[src/rtl/timebase_sched.sv]
// -----------------------------------------------------------------------------
// timebase_sched
//
// Central timebase and key auto-repeat scheduler for the clock-calendar
// datapath. A single cascaded prescaler derives a 1 ms wrap from CLK_50M.
// All rate strobes are built from that wrap, so every strobe is a
// single-cycle enable in the CLK_50M domain rather than a divided clock.
//
// Parameters
//   CLK_FREQ    input clock frequency in Hz (multiple of 1000, >= 2000)
//   HOLD_MS     ms a key must be held before auto-repeat starts (1..1023)
//   SLOW_MS     slow repeat period in ms (1..1023)
//   FAST_MS     fast repeat period in ms (1..1023)
//   FAST_AFTER  slow repeats before switching to fast (1..15)
//
// Ports
//   CLK_50M    in   system clock
//   nCLR       in   asynchronous active-low reset
//   RUN        in   1 = ms counter advances (gates TICK_4/TICK_2/TICK_1)
//   SYNC       in   one-cycle pulse; restarts the sub-second phase
//   KEY        in   debounced synchronous key level
//   TICK_1K    out  1 kHz strobe
//   TICK_500   out  500 Hz strobe
//   TICK_4     out  4 Hz strobe (RUN-gated)
//   TICK_2     out  2 Hz strobe (RUN-gated)
//   TICK_1     out  1 Hz strobe (RUN-gated)
//   ADV        out  one-cycle advance pulse for the time-set logic
//   REP_STATE  out  repeat FSM state: 00 IDLE, 01 DELAY, 10 SLOW, 11 FAST
// -----------------------------------------------------------------------------
module timebase_sched #(
    parameter int CLK_FREQ   = 50000000,
    parameter int HOLD_MS    = 500,
    parameter int SLOW_MS    = 250,
    parameter int FAST_MS    = 50,
    parameter int FAST_AFTER = 4
) (
    input  logic       CLK_50M,
    input  logic       nCLR,
    input  logic       RUN,
    input  logic       SYNC,
    input  logic       KEY,
    output logic       TICK_1K,
    output logic       TICK_500,
    output logic       TICK_4,
    output logic       TICK_2,
    output logic       TICK_1,
    output logic       ADV,
    output logic [1:0] REP_STATE
);

    localparam int DIV = CLK_FREQ / 1000;
    localparam int PW  = $clog2(DIV);

    localparam logic [PW-1:0] PRESC_LAST = PW'(DIV - 1);
    localparam logic [9:0]    HOLD_LAST  = 10'(HOLD_MS - 1);
    localparam logic [9:0]    SLOW_LAST  = 10'(SLOW_MS - 1);
    localparam logic [9:0]    FAST_LAST  = 10'(FAST_MS - 1);
    localparam logic [3:0]    FAST_CNT   = 4'(FAST_AFTER);

    typedef enum logic [1:0] {
        IDLE  = 2'b00,
        DELAY = 2'b01,
        SLOW  = 2'b10,
        FAST  = 2'b11
    } rep_state_t;

    logic [PW-1:0] presc;
    logic          p500;
    logic [9:0]    ms;
    logic          wrap;
    logic          tick;
    logic          ms_step;

    rep_state_t    state;
    logic [9:0]    timer;
    logic [3:0]    rep_cnt;
    logic          key_d;

    assign wrap    = (presc == PRESC_LAST);
    // A SYNC coinciding with a wrap swallows that wrap everywhere, so the
    // restarted phase never emits a strobe for the abandoned millisecond.
    assign tick    = wrap & ~SYNC;
    assign ms_step = tick & RUN;

    // -------------------------------------------------------------------------
    // Prescaler, 500 Hz phase, ms counter and rate strobes
    // -------------------------------------------------------------------------
    // NOTE: asynchronous active-low reset lives in the sensitivity list so the
    // outputs clear the moment nCLR falls, without waiting for a clock edge.
    always_ff @(posedge CLK_50M or negedge nCLR) begin
        if (!nCLR) begin
            presc    <= '0;
            p500     <= 1'b0;
            ms       <= '0;
            TICK_1K  <= 1'b0;
            TICK_500 <= 1'b0;
            TICK_4   <= 1'b0;
            TICK_2   <= 1'b0;
            TICK_1   <= 1'b0;
        end else begin
            // NOTE: non-blocking assignments everywhere in clocked logic, so
            // every strobe below sees the pre-edge values of presc/p500/ms.
            if (SYNC) begin
                presc <= '0;
                p500  <= 1'b0;
                ms    <= '0;
            end else if (wrap) begin
                presc <= '0;
                p500  <= ~p500;
                if (RUN) begin
                    ms <= (ms == 10'd999) ? 10'd0 : ms + 10'd1;
                end
            end else begin
                presc <= presc + 1'b1;
            end

            TICK_1K  <= tick;
            TICK_500 <= tick & p500;
            TICK_4   <= ms_step & ((ms == 10'd249) || (ms == 10'd499) ||
                                   (ms == 10'd749) || (ms == 10'd999));
            TICK_2   <= ms_step & ((ms == 10'd499) || (ms == 10'd999));
            TICK_1   <= ms_step & (ms == 10'd999);
        end
    end

    // -------------------------------------------------------------------------
    // Key auto-repeat scheduler. The timer counts prescaler wraps, not the
    // RUN-gated ms counter, so repeat pacing continues while time is paused.
    // key_d resets to 1: a key held through reset must be released first.
    // -------------------------------------------------------------------------
    always_ff @(posedge CLK_50M or negedge nCLR) begin
        if (!nCLR) begin
            state   <= IDLE;
            timer   <= '0;
            rep_cnt <= '0;
            key_d   <= 1'b1;
            ADV     <= 1'b0;
        end else begin
            key_d <= KEY;
            ADV   <= 1'b0;
            // Release beats any coincident timer expiry.
            if (!KEY) begin
                state   <= IDLE;
                timer   <= '0;
                rep_cnt <= '0;
            end else begin
                case (state)
                    IDLE: begin
                        if (!key_d) begin
                            ADV   <= 1'b1;
                            state <= DELAY;
                            timer <= '0;
                        end
                    end
                    DELAY: begin
                        if (tick) begin
                            if (timer == HOLD_LAST) begin
                                ADV     <= 1'b1;
                                state   <= SLOW;
                                timer   <= '0;
                                rep_cnt <= 4'd1;
                            end else begin
                                timer <= timer + 10'd1;
                            end
                        end
                    end
                    SLOW: begin
                        if (tick) begin
                            if (timer == SLOW_LAST) begin
                                ADV     <= 1'b1;
                                timer   <= '0;
                                rep_cnt <= rep_cnt + 4'd1;
                                if ((rep_cnt + 4'd1) >= FAST_CNT) begin
                                    state <= FAST;
                                end
                            end else begin
                                timer <= timer + 10'd1;
                            end
                        end
                    end
                    FAST: begin
                        if (tick) begin
                            if (timer == FAST_LAST) begin
                                ADV   <= 1'b1;
                                timer <= '0;
                            end else begin
                                timer <= timer + 10'd1;
                            end
                        end
                    end
                    default: state <= IDLE;
                endcase
            end
        end
    end

    assign REP_STATE = state;

endmodule
[config.mk]
export PLATFORM = asap7
export DESIGN_NAME = timebase_sched
export DESIGN_NICKNAME = d
export VERILOG_FILES = /design/src/rtl/timebase_sched.sv
export SDC_FILE = /design/constraint.sdc
export NUM_CORES = 1
export LEC_CHECK = 0
export ABC_AREA = 1
export ABC_CLOCK_PERIOD_IN_PS = 810
export BUFFER_PORTS_ARGS = -buffer_cell BUFx4_ASAP7_75t_R
export CORE_MARGIN = 1.5
export CORE_UTILIZATION = 49
export CORNER = TC
export DETAILED_ROUTE_END_ITERATION = 10
export GPL_TIMING_DRIVEN = 0
export PLACE_DENSITY = 0.7
export SLEW_MARGIN = 20
export SYNTH_ARGS = -nofsm -noshare
export SYNTH_HDL_FRONTEND = slang
export SYNTH_SLANG_ARGS = --single-unit
[constraint.sdc]
# times in ps, capacitances in fF
create_clock -name CLK_50M -period 810 [get_ports CLK_50M]
set_input_delay 162 -clock CLK_50M [delete_from_list [all_inputs] [get_ports CLK_50M]]
set_output_delay 162 -clock CLK_50M [all_outputs]
set_load 0.5 [all_outputs]
# --- Yosys cells after proc, flatten, opt, wreduce, memory -nomap -nowiden ---
# Cells that the tools add are included.
op_classes:
  addsub: 4
  magnitude_cmp: 1
  n_eq_ne: 20
  n_mux: 40
  bitwise: 8
  reduce_logical: 11
op_table:
  columns: ["op", "n"]
  rows:
  - ["2-to-1 mux 10 bit", 12]
  - ["case mux 10 bit (4 select lines)", 1]
  - ["2-to-1 mux 16 bit", 2]
  - ["inequality test 3 bit (second input constant)", 7]
  - ["adder 10 x 1 -> 10 bit (second input constant)", 2]
  - ["== test 10 bit (second input constant)", 2]
  - ["== test 10 x 8 -> 1 bit (second input constant)", 2]
  - ["== test 10 x 9 -> 1 bit (second input constant)", 2]
  - ["2-to-1 mux 4 bit", 5]
  - ["adder 16 x 1 -> 16 bit (second input constant)", 1]
  - ["== test 16 bit (second input constant)", 1]
  - ["2-to-1 mux 2 bit", 7]
  - ["== test 10 x 6 -> 1 bit (second input constant)", 1]
  - ["2-to-1 mux 1 bit", 10]
  - ["case mux 4 bit (2 select lines)", 1]
  - ["AND reduction 7 bit", 1]
  - ["AND 1 bit", 6]
  - ["case mux 2 bit (3 select lines)", 1]
  - ["AND reduction 5 bit", 1]
  - ["adder 4 x 1 -> 4 bit (second input constant)", 1]
  - ["== test 2 bit (second input constant)", 2]
  - [">= comparator 4 x 3 -> 1 bit (second input constant)", 1]
  - ["logical OR 1 bit", 4]
  - ["inequality test 4 x 1 -> 1 bit (second input constant)", 1]
  - ["8 further kinds", 10]
word_totals:
  regBits: 50
  in_bits: 5
  output_inout_bits: 8

# --- Longest topological paths before layout ---
# Gate-level depths: netlist of run 1.
logic_depth:
  depth_word: 7
  depth_mapped: 10
  depth_no_buf: 9

# --- Worst setup path before layout of run 1 ---
# Ideal clock, no wire load.
synth_timing:
  kind: "input-to-reg"
  startpoint: "in SYNC"
  endpoint: "reg ms[3]"
  arrival_time_ps: 320.5
  slack_ps: 461.3
  path_stages: 7
  path_buffers: 2
  path_cell_list: "BUFx2 INVx2 NAND2x2 AND2x4 BUFx12f NAND2x1 OAI21x1"
synth_between:
  elab_chain_cells: 2
  elab_cells_between_ends: 4
synth_rtl:
  columns: ["element", "line", "text"]
  rows:
  - ["from (decl)", "40", "input logic SYNC,"]
  - ["nonzero test 2 bit (no line)", null, null]
  - ["AND reduction 2 bit (no line)", null, null]
  - ["to (signal assigned)", "111", "ms <= (ms == 10'd999) ? 10'd0 : ms + 10'd1;"]
  - ["to (decl)", "69", "logic [9:0] ms;"]
# Parallel ways exist; a longest one is shown, timed or not.
# A chain may end at the register's enable or synchronous reset.

# --- Worst setup path after layout of run 1 ---
layout_timing:
  startpoint: "reg state[1] (netlist: REP_STATE[1])"
  endpoint: "out REP_STATE[1]"
layout_lines:
  columns: ["element", "line", "text"]
  rows:
  - ["from (decl)", "74", "rep_state_t state;"]
  - ["from (signal assigned)", "133", "state <= IDLE;"]
  - ["from (signal assigned)", "143", "state <= IDLE;"]
  - ["from (signal assigned)", "151", "state <= DELAY;"]
  - ["to (decl)", "48", "output logic [1:0] REP_STATE"]
# No word-level cell between the ends.

==> flow_metrics.tcl, run 1 <==
set metrics [dict create \
    p_switching_w 0.00006720 \
    power_density_nw_per_um2 2554 \
    seqPwrFrac 0.347 \
    routedWlPerCell_um 1.390 \
    worst_pin_slew_ps 139.2 \
    post-cts-setup-buffers 0 \
    cts-buffers-inserted 5 \
    die_x_um 13.17 \
    fin_crit_ps 359.9 \
    use_m4 0.01283 \
    synth_comb_area_leader "simple AND/OR/NAND/NOR gates" \
    comb_power_share 0.428 \
    p_int_w 0.00007745 \
    max_slew_margin 0.5651 \
    ir_drop_mv 0.9919 \
    dp_hpwl_um 566 \
    crit_cells 3 \
    num_rows 37 \
    ant_nets 0 \
    grt_pass1_wl_um 1308 \
    crit_path_end "REP_STATE[1]" \
    synthTopCellsByArea "DFFASRHQNx1 (37%), NAND2x1 (11%), NOR2x1 (8.5%), OAI21x1 (7.1%), INVx1 (5.7%)" \
    viasPerCell 5.784 \
    fin_skew_ps 8.285 \
    fin_area_um2 56.66 \
    use_m2 0.1229 \
    async_flop_share 1.000 \
    yosysMostFrequentCell "INVx1" \
    cp_max_fo 7 \
    synth.distinct_cells 29 \
    synth-simple-area-share 0.3424 \
    portBuffers 11 \
    synth_area_leader_cell "DFFASRHQNx1" \
    synth_top_area_frac 0.3743 \
    synth_warnings 1 \
    crit_chain "BUFx2 -> INVx2 -> BUFx4" \
    clk_pin_slew_ps 44 \
    io_pins 13 \
    synth_ff_type "DFFASRHQNx1" \
    firstDrtPassIters 3 \
    postSynthAreaPerCell_um2 0.1295 \
    hold_buffers 0 \
    p_leak_nw 40.12 \
    r2r_cells 9 \
    first_global_vias 3076 \
    clock-sinks 50 \
    netlist_instances 391 \
    overflow 0 \
    clk_path_buf_depth 2 \
    synth_fa_ha_area_frac 0 \
    max_stage_delay_ps 62 \
    maxSlewViolCount 0 \
    post_cts_resized 0 \
    status "completed" \
    cp-startpoint "REP_STATE[1]$_DFFE_PN0P_" \
    slowest_stage "DFFASRHQNx1" \
    grt.total_usage 0.05468 \
    worstPathRequired_ps 648 \
    drive_above_1_share 0.1721 \
    place_congestion 0.5252 \
    dr_total_vias 3083 \
    busiest_layer "M2" \
    cts_tree "built" \
    hp-class "flip-flop to flip-flop" \
    critical_path_buf_inv_count 3 \
    drc 0 \
    power.clock.fraction 0.225 \
    cts-root-buf "BUFx2" \
    rsz0062_at_grt "no" \
    htreeDepth 2 \
    switching_share 0.4644 \
    cp_top_family "buffers and inverters" \
    initial_core_util 0.4993 \
    drt-total-wl_um 741 \
    dieArea_um2 173.3 \
    first_iter_violations 50 \
    worstSetupEndpointType "output port" \
    nets 463 \
    total_power_w 0.0001447 \
    max_freq_mhz 2778 \
    fill_cells 568 \
    synth_area_um2 50.64 \
    synth_compound_area_frac 0.1471 \
    min_period_over_period 0.4444 \
    synth-seq-cells 50 \
    insertion_delay_ps 60 \
    diodes 0 \
    fin_tns_setup_ps 0 \
    worstReg2RegEnd "timer[8]$_DFFE_PN0P_" \
    r2r_slack_ps 507 \
    hold_viol_final 0 \
    finalSetupViolCount 0 \
    critical_path_class "flip-flop to output port" \
    arrival_ps 198 \
    die_y_um 13.17 \
    area_delta_synth_final_pct 11.89 \
    startpoint_type "flip-flop" \
    ys_top_cells_by_count "INVx1 (66), NAND2x1 (64), DFFASRHQNx1 (50)" \
    ys_seq_area_frac 0.3743 \
    place_area_um2 56.06 \
    maxCapViolCount 0 \
    synth_xor_area_frac 0.05384 \
    grt_use_m3 0.1163 \
    r2r_start "presc[0]$_DFF_PN0_" \
    grt_max_degree 51 \
    core_um2 101.4 \
]
==> cells in the final DEF (no fill, tap or decap), types with 4 or more instances in the layout <==
| master | n |
|---|---|
| TIEHIx1 | 50 |
| AOI21x1 | 17 |
| BUFx4 | 11 |
| AND3x1 | 18 |
| XOR2x2 | 17 |
| INVx1 | 66 |
| NAND3x1 | 11 |
| BUFx2 | 9 |
| AND2x4 | 4 |
| NOR2x1 | 49 |
| AND2x2 | 13 |
| OAI21x1 | 31 |
| OA21x2 | 5 |
| NAND2x1 | 64 |
| DFFASRHQNx1 | 50 |
| OR3x1 | 5 |
| AO21x1 | 12 |
| INVx2 | 4 |
==> per-layer routing <==
layer | wire [um] | vias to the layer above
M2 | 313 | 1710
M5 | 10 | 0
M4 | 34 | 10
M3 | 382 | 76
M7 | 0 | -
M1 | - | 1287
M6 | 0 | 0
==> flip-flops by register name, indices dropped and copies added, names as in the netlist <==
signal,flops
TICK_500,1
rep_cnt,4
ms,10
TICK_4,1
presc,16
TICK_1,1
key_d,1
TICK_2,1
REP_STATE,2
TICK_1K,1
ADV,1
p500,1
timer,10
==> area by class of cell <==
| class | count | area, um^2 | share of cell area |
|---|---|---|---|
| well taps | 74 | 2.158 | 0.03809 |
| flip-flops and latches | 50 | 18.95 | 0.3345 |
| clock buffers | 6 | 0.4374 | 0.007720 |
| plain buffers | 9 | 1.006 | 0.01776 |
| multi-input cells | 261 | 27.51 | 0.4856 |
| tie cells | 50 | 2.187 | 0.03860 |
| inverters | 70 | 3.120 | 0.05507 |
| clock inverters | 2 | 0.1604 | 0.002831 |
| repair buffers | 11 | 1.123 | 0.01981 |
==> power by group through the flow <==
stage	clock network [W]	registers, W	logic (W)
after floorplan	0	0.0000517	0.0000529
after global routing	0.0000362	0.0000505	0.0000654
final	0.0000326	0.0000502	0.0000619
after global placement	0	0.0000520	0.0000618
after detailed placement	0	0.0000520	0.0000623
after CTS	0.0000339	0.0000502	0.0000625
==> cell families (layout without fill, tap and decap cells) <==
kind of cell | after synthesis | count (layout)
AND/OR/NAND/NOR | 177 | 177
buffers and inverters | 79 | 98
AO/OA/AOI/OAI | 67 | 67
flip-flops | 50 | 50
XOR/XNOR | 17 | 17
other | 1 | 50
==> worst min-delay path by stage <==
stage	from	to	cells after the start
floorplan	ms[5]$_DFFE_PN0P_	ms[5]$_DFFE_PN0P_	1
global placement	ms[5]$_DFFE_PN0P_	ms[5]$_DFFE_PN0P_	1
detailed placement	ms[5]$_DFFE_PN0P_	ms[5]$_DFFE_PN0P_	1
CTS	ms[5]$_DFFE_PN0P_	ms[5]$_DFFE_PN0P_	1
global route	ms[5]$_DFFE_PN0P_	ms[5]$_DFFE_PN0P_	1
finish	ms[5]$_DFFE_PN0P_	ms[5]$_DFFE_PN0P_	1
==> through the flow <==
stage / hold slack, ps / util / std cells / worst slack [ps]
4_1_cts: 59.58 / 0.5587 / 533 / 447.6
3_3_place_gp: 60.94 / 0.5528 / 525 / 436.1
6_report: 58.99 / 0.5587 / 533 / 450.1
3_5_place_dp: 62.00 / 0.5528 / 525 / 436.7
2_1_floorplan: 57.89 / - / 440 / 461.3
5_1_grt: 62.01 / 0.5587 / 533 / 437.8
Power figures use the tool's default switching activity.
==> inputs of run 2 (changes only) <==
--- a/config.mk
+++ b/config.mk
@@ -5,15 +5,15 @@
 export SDC_FILE = /design/constraint.sdc
 export NUM_CORES = 1
 export LEC_CHECK = 0
-export ABC_AREA = 1
-export ABC_CLOCK_PERIOD_IN_PS = 810
+export ABC_AREA = 0
+export ABC_CLOCK_PERIOD_IN_PS = 300
 export BUFFER_PORTS_ARGS = -buffer_cell BUFx4_ASAP7_75t_R
 export CORE_MARGIN = 1.5
 export CORE_UTILIZATION = 49
 export CORNER = TC
 export DETAILED_ROUTE_END_ITERATION = 10
 export GPL_TIMING_DRIVEN = 0
-export PLACE_DENSITY = 0.7
+export PLACE_DENSITY = 0.72
 export SLEW_MARGIN = 20
 export SYNTH_ARGS = -nofsm -noshare
 export SYNTH_HDL_FRONTEND = slang
==> constraint.sdc (replaced) <==
# times in ps, capacitances in fF
create_clock -name CLK_50M -period 300 [get_ports CLK_50M]
set_input_delay 60 -clock CLK_50M [delete_from_list [all_inputs] [get_ports CLK_50M]]
set_output_delay 60 -clock CLK_50M [all_outputs]
set_load 0.5 [all_outputs]
==> run 2 against run 1 <==
Compared with the run above:
- the flow now finishes with violations (setup timing)
- count of clock-buffer cells in the layout is 1 higher
- utilization rose by 7.4 points
- critical path depth grew 4
- critical path type is now flip-flop to flip-flop
- largest power group is now registers
==> flow_metrics.tcl, run 2 <==
set metrics [dict create \
    worstReg2RegEnd "presc[15]$_DFF_PN0_" \
    largest_register_ffs 16 \
    startpoint_type "flip-flop" \
    area_delta_synth_final_pct 25.42 \
    arrival_ps 370 \
    grt_pass1_wl_um 1179 \
    drc 0 \
    clk_pin_slew_ps 42 \
    dieArea_um2 146.9 \
    p_leak_nw 42.17 \
    critical_path_buf_inv_count 1 \
    async_flop_share 1.000 \
    route.m4.wl_um 53 \
    power_density_nw_per_um2 4462 \
    max_slew_margin 0.5317 \
    num_rows 33 \
    final_cell_mix "DFFASRHQNx1 (50), TIEHIx1 (50), BUFx3 (37), INVx1 (31), AND3x1 (30)" \
    ir_drop_mv 2.107 \
    fin_ws_ps -29.09 \
    rsz0062_at_grt "yes" \
    io_pins 13 \
    yosysMostFrequentCell "DFFASRHQNx1" \
    finalSetupViolCount 30 \
    crit_cells 7 \
    routedWlPerCell_um 1.583 \
    worstPathRequired_ps 341 \
    worst_pin_slew_ps 149.9 \
    synth_warnings 1 \
    die_y_um 12.12 \
    dr.max_layer_used "M5" \
    fin_crit_ps 329.1 \
    pre_cts_ws_ps -68.35 \
    overflow 0 \
    wl_m2_um 283 \
    ys_top_cells_by_count "DFFASRHQNx1 (50), INVx1 (32), AND3x1 (31)" \
    place_area_um2 46.03 \
    grt.total_usage 0.05891 \
    viasPerCell 6.382 \
    drt-total-wl_um 725 \
    clock-sinks 50 \
    p_int_w 0.0001467 \
    hold_slack_ps 9.832 \
    die_x_um 12.12 \
    htreeDepth 2 \
    reg_top3 "presc x16, ms x10, timer x10" \
    cts-buffers-inserted 5 \
    cpMostUsedCell "OR5x1" \
    seqPwrFrac 0.497 \
    slowest_stage "DFFASRHQNx1" \
    cp-startpoint "presc[0]$_DFF_PN0_" \
    hp-class "input port to async pin" \
    seqCellArea_um2 18.95 \
    postSynthAreaPerCell_um2 0.1436 \
    ys_seq_area_frac 0.4648 \
    first_global_vias 2612 \
    m3_length_um 377 \
    maxSlewViolCount 0 \
    cts-root-buf "BUFx2" \
    cp_max_fo 4 \
    synth_area_um2 40.78 \
    place_congestion 0.5198 \
    grt_max_degree 51 \
    max_stage_delay_ps 68 \
    drive_above_1_share 0.3367 \
    netlist_instances 284 \
    core_um2 80.83 \
    diodes 0 \
    p_switching_w 0.00008144 \
    nets 397 \
    synth_top_area_frac 0.4648 \
    multi_input_area_um2 20.38 \
    crit_path_end "presc[15]$_DFF_PN0_" \
    fin_area_um2 51.15 \
    clk_path_buf_depth 2 \
    fin_tns_setup_ps -414.9 \
    synth.distinct_cells 29 \
    power.clock.fraction 0.361 \
    crit_chain "BUFx3 -> OR5x1 -> OR5x1 -> OR3x1 -> OR3x2 -> OAI21x1 -> AND3x2" \
    synth_ff_type "DFFASRHQNx1" \
    switching_share 0.3569 \
    status "finished with violations" \
    dr_total_vias 2923 \
    min_period_over_period 1.097 \
    fill_cells 442 \
    synth-seq-cells 50 \
    hold_buffers 0 \
    r2r_start "presc[0]$_DFF_PN0_" \
    ant_nets 0 \
    r2r_slack_ps -29 \
    violations "setup timing" \
    comb_power_share 0.142 \
    cts_tree "built" \
    worstSetupEndpointType "flip-flop" \
    r2r_cells 7 \
    max_freq_mhz 3039 \
    critical_path_class "flip-flop to flip-flop" \
    cp_top_family "simple AND/OR/NAND/NOR gates" \
    synthTopCellsByArea "DFFASRHQNx1 (46%), AND3x1 (6.6%), AND2x2 (4.1%), XNOR2x2 (3.5%), AOI21x1 (3.4%)" \
    portBuffers 11 \
    first_iter_violations 71 \
    initial_core_util 0.5045 \
    top_register "presc" \
    insertion_delay_ps 57 \
    fin_skew_ps 5.406 \
    firstDrtPassIters 3 \
    synth_area_leader_cell "DFFASRHQNx1" \
    dp_hpwl_um 471.3 \
    maxCapViolCount 0 \
    hold_viol_final 0 \
]
-- run 2: cell types whose count changed after synthesis, moves of 9 or more --
| cell | delta |
|---|---|
| AND3x1 | +13 |
| INVx1 | -34 |
| NAND2x1 | -48 |
| NAND3x1 | -10 |
| NOR2x1 | -35 |
| OA211x2 | +9 |
| OAI21x1 | -20 |
| OR3x1 | +10 |
| XNOR2x2 | +9 |
| XOR2x2 | -14 |
-- run 2: stage by stage --
stage	util	total power, W	std cells
2_1_floorplan	-	0.0001369	333
3_3_place_gp	0.5694	0.0001450	410
5_1_grt	0.6328	0.0002372	458
3_5_place_dp	0.5694	0.0001453	410
4_1_cts	0.6093	0.0002281	439
6_report	0.6328	0.0002282	458
-- run 2: worst reg2reg max path, stage by stage (launching register included) --
cell         delay, ps
DFFASRHQNx1         68
BUFx3               23
OR5x1               50
OR5x1               55
OR3x1               35
OR3x2               41
OAI21x1             15
AND3x2              29
-- run 2: how the worst min path moves through the flow --
| stage | start | endpoint | slack [ps] |
|---|---|---|---|
| after global routing | KEY | key_d$_DFF_PN1_ | 7 |
| after CTS | KEY | key_d$_DFF_PN1_ | 10 |
| final | nCLR | rep_cnt[2]$_DFFE_PN0P_ | 10 |
| after detailed placement | presc[9]$_DFF_PN0_ | presc[9]$_DFF_PN0_ | 71 |
| after floorplan | nCLR | key_d$_DFF_PN1_ | 33 |
| after global placement | timer[7]$_DFFE_PN0P_ | timer[7]$_DFFE_PN0P_ | 71 |
-- run 2: final cells by class --
type,count,share of cell area
multi-input combinational,193,0.3985
sequential,50,0.3706
timing repair buffer,52,0.09664
tie,50,0.04276
tap,66,0.03763
inverter,33,0.02879
buffer,7,0.01511
clock buffer,7,0.009977
-- run 2: power by group through the flow --
stage                      logic, W  registers, W  clock network (W)
after CTS                 0.0000308      0.000113          0.0000839
after global placement    0.0000264      0.000119                  0
after global routing      0.0000342      0.000114          0.0000895
after floorplan           0.0000185      0.000118                  0
after detailed placement  0.0000266      0.000119                  0
final                     0.0000324      0.000113          0.0000823
-- run 2: cell families (layout without fill, tap and decap cells) --
logic type	after synthesis	count (layout)	share of synthesized area
compound gates	56	56	0.1519
xor+xnor	12	12	0.04719
flops	50	50	0.4648
buf+inv	40	99	0.04862
simple gates	125	125	0.2864
other cells	1	50	0.001073
-- run 2: metal layers --
layer	global-route usage	vias to the layer above
M7	0	-
M5	0.01377	0
M3	0.1208	119
M4	0.01444	12
M6	0	0
M1	-	1139
M2	0.1371	1653
-- run 2: repair_timing --
action,in CTS,in global routing
endpoints found under the setup margin,30,35
gates resized for setup,16,4
cloned,1,0
pin swaps,31,21
setup buffers,21,19
==> inputs of run 3 (changes only) <==
--- a/config.mk
+++ b/config.mk
@@ -8,6 +8,7 @@
 export ABC_AREA = 0
 export ABC_CLOCK_PERIOD_IN_PS = 300
 export BUFFER_PORTS_ARGS = -buffer_cell BUFx4_ASAP7_75t_R
+export CORE_ASPECT_RATIO = 0.5
 export CORE_MARGIN = 1.5
 export CORE_UTILIZATION = 49
 export CORNER = TC
==> run 3 against run 2 <==
Compared with the run above:
- the flow still finishes with violations (setup timing)
- flip-flop and latch count did not move
- via count rose by 3.5%
- maximum frequency grew 5.0%
- clock power grew 17%
- register-to-register slack better by 16 ps
- clock skew down 1.6 ps
- global-route usage rose by 0.16 points
- sequential power hardly changed
- setup slack improved by 16 ps
- die area is 2.3% higher
- non-clock buffer count down 2
- largest power group unchanged
- highest routed layer unchanged
==> flow_metrics.tcl, run 3 (synthesis gave the netlist of run 2 again) <==
set metrics [dict create \
    critical_path_class "flip-flop to flip-flop" \
    crit_cells 6 \
    crit_path_end "presc[15]$_DFF_PN0_" \
    reg_top3 "presc x16, ms x10, timer x10" \
    cts-root-buf "BUFx4" \
    cp_max_fo 5 \
    nets 395 \
    busiest_layer "M2" \
    post-place-cells 390 \
    routedWlPerCell_um 1.686 \
    cts_tree "built" \
    startpoint_type "flip-flop" \
    largest_register_ffs 16 \
    worstPathRequired_ps 341 \
    htreeDepth 2 \
    insertion_delay_ps 58 \
    initial_core_util 0.5110 \
    cts-buffers-inserted 5 \
    overflow 0 \
    fin_skew_ps 3.826 \
    drive_above_1_share 0.3282 \
    die_x_um 15.90 \
    hold_viol_final 0 \
    maxCapViolCount 0 \
    grt_max_degree 51 \
    clk_pin_slew_ps 27 \
    r2r_cells 6 \
    top_register "presc" \
    max_stage_delay_ps 65 \
    fin_ws_ps -13.44 \
    grt_use_m3 0.1227 \
    io_pins 13 \
    worst_pin_slew_ps 122.3 \
    min_period_over_period 1.045 \
    post-route-util 0.6315 \
    firstDrtPassIters 4 \
    max_freq_mhz 3190 \
    first_global_vias 2644 \
    ir_drop_mv 2.731 \
    final_cell_mix "DFFASRHQNx1 (50), TIEHIx1 (50), BUFx3 (36), INVx1 (31), AND3x1 (30)" \
    arrival_ps 354 \
    die_y_um 9.451 \
    violations "setup timing" \
    core_um2 79.81 \
    fin_crit_ps 313.4 \
    r2r_start "presc[0]$_DFF_PN0_" \
    grt_pass1_wl_um 1206 \
    slowest_stage "DFFASRHQNx1" \
    maxSlewViolCount 0 \
    first_iter_violations 45 \
    cp-startpoint "presc[0]$_DFF_PN0_" \
    rsz0062_at_grt "yes" \
    use_m2 0.1418 \
    dp_hpwl_um 481.5 \
    multi_input_area_um2 20.35 \
    worstSetupEndpointType "flip-flop" \
    clock-sinks 50 \
    r2r_slack_ps -13 \
    area_delta_synth_final_pct 23.60 \
    crit_chain "OR5x1 -> OR5x1 -> OR3x1 -> OR3x2 -> OAI21x1 -> AND3x2" \
    fill_cells 416 \
    dr_total_vias 3026 \
    finalSetupViolCount 13 \
    grt.total_usage 0.06053 \
    cp_top_family "simple AND/OR/NAND/NOR gates" \
    portBuffers 11 \
    num_rows 23 \
    worstReg2RegEnd "presc[15]$_DFF_PN0_" \
    clk_path_buf_depth 2 \
    use_m4 0.01667 \
    dieArea_um2 150.3 \
    hp-class "input port to flip-flop" \
    total_power_w 0.0002421 \
    drt-total-wl_um 735 \
    seqCellArea_um2 18.95 \
    ant_nets 0 \
    p_leak_nw 41.84 \
    hold_buffers 0 \
    critical_path_buf_inv_count 0 \
    stdcell_count 436 \
    drc 0 \
    viasPerCell 6.940 \
    power_density_nw_per_um2 4804 \
    status "finished with violations" \
    diodes 0 \
    fin_tns_setup_ps -58.14 \
    place_congestion 0.5334 \
    cpMostUsedCell "OR5x1" \
    max_slew_margin 0.6179 \
]
## run 3: repair_timing
| item | CTS | global route |
|---|---|---|
| endpoints found under the setup margin | 28 | 27 |
| pin swaps | 18 | 11 |
| resized for setup | 14 | 5 |
| gates cloned | 1 | 0 |
| setup buffers | 28 | 10 |
## run 3: report_power, final
group / internal [W] / total, W / switching [W]
Combinational: 0.0000107 / 0.0000315 / 0.0000207
Sequential: 0.000112 / 0.000114 / 0.00000159
Clock: 0.0000370 / 0.0000967 / 0.0000597
## run 3: through the flow
| step | cell area [um^2] | hold slack [ps] | worst slack [ps] |
|---|---|---|---|
| 2_1_floorplan | 42.98 | 33.33 | -48.00 |
| 3_3_place_gp | 45.45 | 70.24 | -63.17 |
| 3_5_place_dp | 45.45 | 70.64 | -69.49 |
| 4_1_cts | 49.34 | 13.26 | -14.59 |
| 5_1_grt | 50.40 | 11.76 | -21.19 |
| 6_report | 50.40 | 14.51 | -13.44 |
## run 3: worst min path at each step
stage,end,from,cells past startpoint,slack [ps]
floorplan,key_d$_DFF_PN1_,nCLR,0,33
global placement,timer[7]$_DFFE_PN0P_,timer[7]$_DFFE_PN0P_,1,70
detailed placement,timer[7]$_DFFE_PN0P_,timer[7]$_DFFE_PN0P_,1,71
CTS,key_d$_DFF_PN1_,KEY,1,13
global route,key_d$_DFF_PN1_,KEY,1,12
finish,key_d$_DFF_PN1_,KEY,1,15
## run 3: layout make-up
type                       instances  area share
tap                               46     0.02661
sequential                        50      0.3760
multi-input combinational        193      0.4038
timing repair buffer              50     0.09459
clock buffer                       7     0.01302
tie                               50     0.04339
buffer                             7     0.01331
inverter                          33     0.02922
## run 3: routing by layer
layer	wire [um]	share of wire
M4	59	0.080
M7	0	0
M6	0	0
M5	12	0.016
M2	292	0.40
M3	371	0.50
